### src/rtl/load_store_unit_if.sv
// Bus-side bundle between the load/store unit and the data cache/memory.
// master drives bus_req/we/addr/wdata/wstrb; slave drives bus_ready/rvalid/rdata.
interface load_store_unit_if #(
    parameter int ADDR_WIDTH = 32
);
    logic                  bus_req;
    logic                  bus_we;
    logic [ADDR_WIDTH-1:0] bus_addr;
    logic [31:0]           bus_wdata;
    logic [3:0]            bus_wstrb;
    logic                  bus_ready;
    logic                  bus_rvalid;
    logic [31:0]           bus_rdata;

    modport master (
        output bus_req, bus_we, bus_addr, bus_wdata, bus_wstrb,
        input  bus_ready, bus_rvalid, bus_rdata
    );

    modport slave (
        input  bus_req, bus_we, bus_addr, bus_wdata, bus_wstrb,
        output bus_ready, bus_rvalid, bus_rdata
    );
endinterface

### src/rtl/load_store_unit.sv
// MEM-stage load/store unit: one op at a time, lane-positioned stores,
// extended loads, optional split of word-crossing accesses, wait timeout.
// Ports: clk/rst, pipeline side (valid_in, flush, instr_id, rs2_value,
// mem_addr, busy, done, load_data, misalign_exc, bus_timeout), bus (master).
module load_store_unit #(
    parameter int          ADDR_WIDTH           = 32,
    parameter bit          MISALIGN_SPLIT       = 1'b1,
    parameter int unsigned MAX_OUTSTANDING_WAIT = 255
) (
    input  logic                  clk,
    input  logic                  rst,
    input  logic                  valid_in,
    input  logic                  flush,
    input  logic [5:0]            instr_id,
    input  logic [31:0]           rs2_value,
    input  logic [ADDR_WIDTH-1:0] mem_addr,
    output logic                  busy,
    output logic                  done,
    output logic [31:0]           load_data,
    output logic                  misalign_exc,
    output logic                  bus_timeout,
    load_store_unit_if.master     bus
);
    localparam logic [5:0] INSTR_LB  = 6'd1;
    localparam logic [5:0] INSTR_LH  = 6'd2;
    localparam logic [5:0] INSTR_LW  = 6'd3;
    localparam logic [5:0] INSTR_LBU = 6'd4;
    localparam logic [5:0] INSTR_LHU = 6'd5;
    localparam logic [5:0] INSTR_SB  = 6'd6;
    localparam logic [5:0] INSTR_SH  = 6'd7;
    localparam logic [5:0] INSTR_SW  = 6'd8;
    localparam logic [15:0] MAXW = 16'(MAX_OUTSTANDING_WAIT);

    typedef enum logic [2:0] {
        IDLE, ISSUE0, WAIT0, ISSUE1, WAIT1, FINISH
    } state_e;

    state_e                state_q, state_d;
    logic [ADDR_WIDTH-1:0] addr_q, addr_d;
    logic [31:0]           wdata_q, wdata_d, wdata1_q, wdata1_d;
    logic [3:0]            wstrb_q, wstrb_d, wstrb1_q, wstrb1_d;
    logic                  we_q, we_d, split_q, split_d, sext_q, sext_d;
    logic [1:0]            off_q, off_d;
    logic [3:0]            mask_q, mask_d;
    logic [31:0]           part0_q, part0_d, load_data_q, load_data_d;
    logic [15:0]           cnt_q, cnt_d;
    logic                  misalign_q, misalign_d, timeout_q, timeout_d;

    logic        dec_mem, dec_load, dec_sext;
    logic [3:0]  dec_mask;
    logic [7:0]  strb_span;
    logic [63:0] data_span;
    logic        crosses, capture, tick;
    logic [31:0] rd_lo, rd_hi, rd_word, rd_ext;

    always_comb begin
        dec_mem  = 1'b1;
        dec_load = 1'b1;
        dec_mask = 4'b0001;
        dec_sext = 1'b0;
        case (instr_id)
            INSTR_LB:  dec_sext = 1'b1;
            INSTR_LH:  begin dec_mask = 4'b0011; dec_sext = 1'b1; end
            INSTR_LW:  dec_mask = 4'b1111;
            INSTR_LBU: dec_mask = 4'b0001;
            INSTR_LHU: dec_mask = 4'b0011;
            INSTR_SB:  dec_load = 1'b0;
            INSTR_SH:  begin dec_mask = 4'b0011; dec_load = 1'b0; end
            INSTR_SW:  begin dec_mask = 4'b1111; dec_load = 1'b0; end
            default:   dec_mem = 1'b0;
        endcase
    end

    // Low half of each span is part 0, high half is part 1 of a split access.
    assign strb_span = {4'b0000, dec_mask} << mem_addr[1:0];
    assign data_span = {32'h0, rs2_value} << {mem_addr[1:0], 3'b000};
    assign crosses   = |strb_span[7:4];
    assign capture   = valid_in && dec_mem && !flush;

    // In WAIT1 part 0 is already latched; otherwise the live word is part 0.
    assign rd_lo   = (state_q == WAIT1) ? part0_q : bus.bus_rdata;
    assign rd_hi   = (state_q == WAIT1) ? bus.bus_rdata : 32'h0;
    assign rd_word = 32'({rd_hi, rd_lo} >> {off_q, 3'b000});

    always_comb begin
        unique case (mask_q)
            4'b0001: rd_ext = {{24{sext_q & rd_word[7]}}, rd_word[7:0]};
            4'b0011: rd_ext = {{16{sext_q & rd_word[15]}}, rd_word[15:0]};
            default: rd_ext = rd_word;
        endcase
    end

    always_comb begin
        state_d     = state_q;
        addr_d      = addr_q;
        wdata_d     = wdata_q;
        wstrb_d     = wstrb_q;
        wdata1_d    = wdata1_q;
        wstrb1_d    = wstrb1_q;
        we_d        = we_q;
        split_d     = split_q;
        off_d       = off_q;
        mask_d      = mask_q;
        sext_d      = sext_q;
        part0_d     = part0_q;
        load_data_d = load_data_q;
        cnt_d       = cnt_q;
        misalign_d  = 1'b0;
        timeout_d   = 1'b0;
        busy        = 1'b0;
        done        = 1'b0;
        tick        = 1'b0;
        unique case (state_q)
            IDLE: begin
                if (capture) begin
                    if (crosses && !MISALIGN_SPLIT) begin
                        misalign_d = 1'b1;
                    end else begin
                        busy     = 1'b1;
                        state_d  = ISSUE0;
                        cnt_d    = '0;
                        addr_d   = {mem_addr[ADDR_WIDTH-1:2], 2'b00};
                        wdata_d  = data_span[31:0];
                        wdata1_d = data_span[63:32];
                        wstrb_d  = dec_load ? 4'b0000 : strb_span[3:0];
                        wstrb1_d = dec_load ? 4'b0000 : strb_span[7:4];
                        we_d     = !dec_load;
                        split_d  = crosses;
                        off_d    = mem_addr[1:0];
                        mask_d   = dec_mask;
                        sext_d   = dec_sext;
                    end
                end
            end
            ISSUE0, ISSUE1: begin
                busy = 1'b1;
                if (bus.bus_ready) begin
                    cnt_d = '0;
                    if (!we_q) begin
                        state_d = (state_q == ISSUE0) ? WAIT0 : WAIT1;
                    end else if (state_q == ISSUE0 && split_q) begin
                        state_d = ISSUE1;
                        addr_d  = addr_q + ADDR_WIDTH'(4);
                        wdata_d = wdata1_q;
                        wstrb_d = wstrb1_q;
                    end else begin
                        state_d = FINISH;
                    end
                end else begin
                    tick = 1'b1;
                end
            end
            WAIT0, WAIT1: begin
                busy = 1'b1;
                if (bus.bus_rvalid) begin
                    cnt_d = '0;
                    if (state_q == WAIT0 && split_q) begin
                        part0_d = bus.bus_rdata;
                        state_d = ISSUE1;
                        addr_d  = addr_q + ADDR_WIDTH'(4);
                    end else begin
                        load_data_d = rd_ext;
                        state_d     = FINISH;
                    end
                end else begin
                    tick = 1'b1;
                end
            end
            FINISH: begin
                done    = 1'b1;
                state_d = IDLE;
            end
            default: state_d = IDLE;
        endcase
        if (tick) begin
            if (MAXW != 16'd0 && cnt_q + 16'd1 == MAXW) begin
                timeout_d = 1'b1;
                state_d   = IDLE;
            end else begin
                cnt_d = cnt_q + 16'd1;
            end
        end
    end

    always_ff @(posedge clk) begin
        if (rst) begin
            state_q     <= IDLE;
            addr_q      <= '0;
            wdata_q     <= '0;
            wstrb_q     <= '0;
            wdata1_q    <= '0;
            wstrb1_q    <= '0;
            we_q        <= 1'b0;
            split_q     <= 1'b0;
            off_q       <= '0;
            mask_q      <= '0;
            sext_q      <= 1'b0;
            part0_q     <= '0;
            load_data_q <= '0;
            cnt_q       <= '0;
            misalign_q  <= 1'b0;
            timeout_q   <= 1'b0;
        end else begin
            state_q     <= state_d;
            addr_q      <= addr_d;
            wdata_q     <= wdata_d;
            wstrb_q     <= wstrb_d;
            wdata1_q    <= wdata1_d;
            wstrb1_q    <= wstrb1_d;
            we_q        <= we_d;
            split_q     <= split_d;
            off_q       <= off_d;
            mask_q      <= mask_d;
            sext_q      <= sext_d;
            part0_q     <= part0_d;
            load_data_q <= load_data_d;
            cnt_q       <= cnt_d;
            misalign_q  <= misalign_d;
            timeout_q   <= timeout_d;
        end
    end

    assign bus.bus_req   = (state_q == ISSUE0) || (state_q == ISSUE1);
    assign bus.bus_we    = we_q & bus.bus_req;
    assign bus.bus_addr  = addr_q;
    assign bus.bus_wdata = wdata_q;
    assign bus.bus_wstrb = wstrb_q;
    assign load_data     = load_data_q;
    assign misalign_exc  = misalign_q;
    assign bus_timeout   = timeout_q;
endmodule

### src/flat_wrapper.sv
// flat-port wrapper written by rule: the top's interface ports become plain ports
module load_store_unit_flat 
#(
    parameter int          ADDR_WIDTH           = 32,
    parameter bit          MISALIGN_SPLIT       = 1'b1,
    parameter int unsigned MAX_OUTSTANDING_WAIT = 255
)
  (clk, rst, valid_in, flush, instr_id, rs2_value, mem_addr, busy, done, load_data, misalign_exc, bus_timeout, bus_bus_req, bus_bus_we, bus_bus_addr, bus_bus_wdata, bus_bus_wstrb, bus_bus_ready, bus_bus_rvalid, bus_bus_rdata);
  load_store_unit_if #(.ADDR_WIDTH(ADDR_WIDTH)) bus_i ();
  input  logic clk;
  input  logic rst;
  input  logic valid_in;
  input  logic flush;
  input  logic [5:0] instr_id;
  input  logic [31:0] rs2_value;
  input  logic [ADDR_WIDTH-1:0] mem_addr;
  output logic busy;
  output logic done;
  output logic [31:0] load_data;
  output logic misalign_exc;
  output logic bus_timeout;
  output wire logic [$bits(bus_i.bus_req)-1:0] bus_bus_req;
  output wire logic [$bits(bus_i.bus_we)-1:0] bus_bus_we;
  output wire logic [$bits(bus_i.bus_addr)-1:0] bus_bus_addr;
  output wire logic [$bits(bus_i.bus_wdata)-1:0] bus_bus_wdata;
  output wire logic [$bits(bus_i.bus_wstrb)-1:0] bus_bus_wstrb;
  input wire logic [$bits(bus_i.bus_ready)-1:0] bus_bus_ready;
  input wire logic [$bits(bus_i.bus_rvalid)-1:0] bus_bus_rvalid;
  input wire logic [$bits(bus_i.bus_rdata)-1:0] bus_bus_rdata;
  assign bus_bus_req = bus_i.bus_req;
  assign bus_bus_we = bus_i.bus_we;
  assign bus_bus_addr = bus_i.bus_addr;
  assign bus_bus_wdata = bus_i.bus_wdata;
  assign bus_bus_wstrb = bus_i.bus_wstrb;
  assign bus_i.bus_ready = bus_bus_ready;
  assign bus_i.bus_rvalid = bus_bus_rvalid;
  assign bus_i.bus_rdata = bus_bus_rdata;
  load_store_unit #(.ADDR_WIDTH(ADDR_WIDTH), .MISALIGN_SPLIT(MISALIGN_SPLIT), .MAX_OUTSTANDING_WAIT(MAX_OUTSTANDING_WAIT)) u_core (.clk(clk), .rst(rst), .valid_in(valid_in), .flush(flush), .instr_id(instr_id), .rs2_value(rs2_value), .mem_addr(mem_addr), .busy(busy), .done(done), .load_data(load_data), .misalign_exc(misalign_exc), .bus_timeout(bus_timeout), .bus(bus_i));
endmodule
### config.mk
export PLATFORM = ihp-sg13g2
export DESIGN_NAME = load_store_unit_flat
export DESIGN_NICKNAME = d
export VERILOG_FILES = /design/src/rtl/load_store_unit_if.sv /design/src/rtl/load_store_unit.sv /design/src/flat_wrapper.sv
export SDC_FILE = /design/constraint.sdc
export NUM_CORES = 1
export LEC_CHECK = 0
export ABC_AREA = 1
export BUFFER_PORTS_ARGS = -buffer_cell sg13g2_buf_2
export CAP_MARGIN = 0
export CORE_UTILIZATION = 58
export CTS_BUF_LIST = sg13g2_buf_4
export CTS_CLUSTER_SIZE = 5
export DETAILED_ROUTE_END_ITERATION = 8
export PLACE_DENSITY_LB_ADDON = 0.15
export SYNTH_ARGS = -nofsm -noshare
export SYNTH_HDL_FRONTEND = slang
export SYNTH_SLANG_ARGS = --single-unit
### constraint.sdc
create_clock -name clk -period 2.4 [get_ports clk]
set_input_delay 0.24 -clock clk [delete_from_list [all_inputs] [get_ports clk]]
set_output_delay 0.24 -clock clk [all_outputs]
set_load 0.1 [all_outputs]
==> flow_metrics.py <==
metrics = {
    "outcome": {
        "status": "complete, but fails checks",
        "violations": "fanout limit",
    },
    "route": {
        "via_per_inst": 5.845,
        "wl_per_cell_um": 23.76,
        "first_pass_iters": 5,
        "ant_nets": 0,
        "routed_wl_mm": 46.28,
        "drtIter0Drc": 734,
        "drc": 0,
        "via_count": 11387,
    },
    "floorplanning": {
        "core-area_um2": 33270,
        "initial_core_util_pct": 58.79,
        "die_y_um": 218.6,
        "taps": 0,
        "die_area_um2": 47800,
        "num_rows": 48,
        "io_pins": 214,
        "die_x_um": 218.6,
    },
    "yosys": {
        "ys_warn_count": 1,
        "synth.ff_latch_count": 185,
        "syn_avg_cell_area_um2": 13.71,
        "syn-cell-area_um2": 19560,
        "ys_seq_area_share_pct": 46.34,
        "synthCells": 1427,
        "yosysUniqueCellTypes": 33,
    },
    "sta": {
        "fmax_mhz": 428.1,
        "relSlewSlack_pct": 84.75,
        "drv_fanout": 1,
        "hold_ws_ps": 30.60,
        "finalClockSkew_ps": 17.93,
        "finalSetupViolCount": 0,
        "final-hold-violation-count": 0,
        "worst_pin_slew_ps": 382.3,
        "timing.final.crit_share_pct": 97.34,
        "rsz0062_at_grt": "true",
        "slew_violations": 0,
        "period_needed_ps": 2336,
    },
    "power_and_ir_drop": {
        "pwr_density_cell_nw_per_um2": 284.2,
        "leakage_nw": 667.0,
        "totalPowerFinal_mw": 6.869,
        "vdd_drop_max_v": 0.004689,
    },
    "clocking": {
        "h-tree-depth": 5,
        "path_clk_slew_ps": 50,
        "clk_latency_ps": 400,
        "ctsLongestPathBuffers": 3,
        "numCtsBuffers": 49,
        "cts_tree": "built",
        "cts_sinks": 185,
        "cts_root_buf": "buf_4",
    },
    "finish": {
        "seq_area_um2": 9070,
        "final_common_cell": "a21oi_1",
        "drive_gt1_share_pct": 15.20,
        "mostFrequentLayoutCells": "244 x a21oi_1, 219 x o21ai_1, 215 x buf_2",
        "antenna_cells": 0,
        "fillers": 1702,
        "fin_util_pct": 72.66,
        "multiInputGateArea_um2": 8901,
        "area_delta_synth_final_pct": 23.60,
        "fin_nets": 2050,
    },
    "worst_setup_path": {
        "worst_setup_path_end_kind": "flip-flop",
        "rrSetupSlack_ps": 60,
        "setup.worst_path.start": "u_core.bus.bus_addr[2]",
        "critPathLaunchType": "flip-flop",
        "critPathArrivalTime_ps": 2610,
        "cp_cell_sequence": "nand2_2, nor3_2, nand4_1, nor3_2, nand4_1, nor3_2, nand4_1, nor3_2, nand4_1, buf_2, nor2_2, buf_1, xnor2_1, a21o_1, a21oi_1",
        "crit_type": "reg -> reg",
        "cpMaxStageDelayCell": "nand4_1",
        "r2r-start": "u_core.bus.bus_addr[2]",
        "crit_fanout": 5,
        "cpPeakStageDelay_ps": 250,
        "required_ps": 2670,
    },
    "global_route": {
        "global_route.usage.metal2_pct": 31.25,
        "metal4_usage_pct": 0.2759,
        "grt_max_degree": 17,
        "gr-usage-all-layers_pct": 12.47,
        "grt_pass1_vias": 10937,
        "metal3_usage_pct": 19.60,
        "grt.busiest_layer": "Metal2",
        "antenna_found_initial": 0,
        "grt_pass1_wl_mm": 70.55,
        "overflow": 0,
    },
    "place": {
        "portBuffers": 210,
        "gp_congestion": 0.5736,
        "dp_hpwl_mm": 37.62,
    },
    "job": {
        "maxCapViolations": 0,
    },
    "hold_path": {
        "worstHoldStart": "mem_addr[19]",
        "min_path_type": "in -> reg",
    },
}
==> power breakdown <==
part	switching, mW	internal, mW	total (mW)
registers	0.0503	4.29	4.34
logic	0.728	0.251	0.980
clock network	0.786	0.758	1.55
==> stage by stage <==
| stage | setup TNS [ps] | std cells | worst slack [ps] | area (um^2) |
|---|---|---|---|---|
| global route | -413.0 | 1948 | -79.96 | 24170 |
| floorplan | 0 | 1613 | 0.9242 | 20910 |
| global placement | 0 | 1870 | 223.6 | 23180 |
| finish | 0 | 1948 | 63.83 | 24170 |
| CTS | 0 | 1928 | 49.69 | 23950 |
| detailed placement | 0 | 1870 | 76.90 | 23180 |
==> what timing repair did <==
item | in CTS | in global routing
endpoints found under the hold margin | 2 | 6
hold buffers | 1 | 6
setup endpoints to repair | 0 | 15
setup buffers | 0 | 14
gates resized for setup | 0 | 7
==> synthesized netlist by cell type (all sizes together) <==
library cell | instances | area, um^2
tiehi | 1 | 7.258
a21o | 14 | 177.8
a22oi | 41 | 444.8
nand3 | 35 | 317.5
nand2 | 211 | 1542
a221oi | 16 | 232.2
buf | 109 | 800.2
nor4 | 6 | 65.32
nor2b | 20 | 181.4
xor2 | 7 | 101.6
nor2 | 98 | 725.8
nand2b | 20 | 192.3
nand3b | 5 | 63.50
nor3 | 20 | 225.0
mux2 | 6 | 108.9
dfrbpq | 185 | 9063
and2 | 3 | 27.22
tielo | 1 | 7.258
o21ai | 219 | 1987
xnor2 | 8 | 116.1
nand4 | 8 | 87.09
inv | 145 | 796.5
a21oi | 248 | 2272
or4 | 1 | 14.52
==> metal layers <==
| metal | wire length, um | vias up |
|---|---|---|
| Metal1 | - | 5797 |
| Metal2 | 23320 | 5161 |
| Metal3 | 20450 | 427 |
| Metal4 | 2500 | 2 |
| Metal5 | 9 | - |
==> cell type report <==
cell class	instances	share of cell area [%]
sequential	185	37.52
multi-input combinational	986	36.82
timing repair buffer	387	13.59
tie	188	5.644
inverter	145	3.295
clock buffer	49	2.942
clock inverter	8	0.1801
==> registers in the layout (all words and copies together) (netlist names), 2 cells and up <==
signal                flops
u_core.state_q            3
u_core.bus.bus_wstrb      4
u_core.bus.bus_addr      30
u_core.bus.bus_wdata     32
u_core.load_data         32
u_core.wstrb1_q           3
u_core.mask_q             3
u_core.part0_q           32
u_core.cnt_q             16
u_core.off_q              2
u_core.wdata1_q          24
==> worst max-delay path, delay by kind of cell (launching register included) <==
kind                   cells  cell delay [ps]
AND/OR/NAND/NOR           10             1540
XOR/XNOR                   1               80
buffers and inverters      2              230
flip-flops                 1              210
AO/OA/AOI/OAI              2              160
==> final timing paths <==
kind                         endpoint  cells past startpoint
min reg2reg  u_core.bus.bus_wdata[18]                      2
min           u_core.bus.bus_addr[19]                      3
max           u_core.bus.bus_addr[26]                     15
max reg2reg   u_core.bus.bus_addr[26]                     15
==> kinds of logic after synthesis <==
logic type | synth area share (%)
AOI/OAI and AO/OA | 26.15
and+or+nand+nor | 17.60
buffers and inverters | 8.165
DFF | 46.34
xor gates and xnor gates | 1.113
muxes | 0.5567
other | 0.07422
Note: power is estimated with default switching activity, not from simulation.
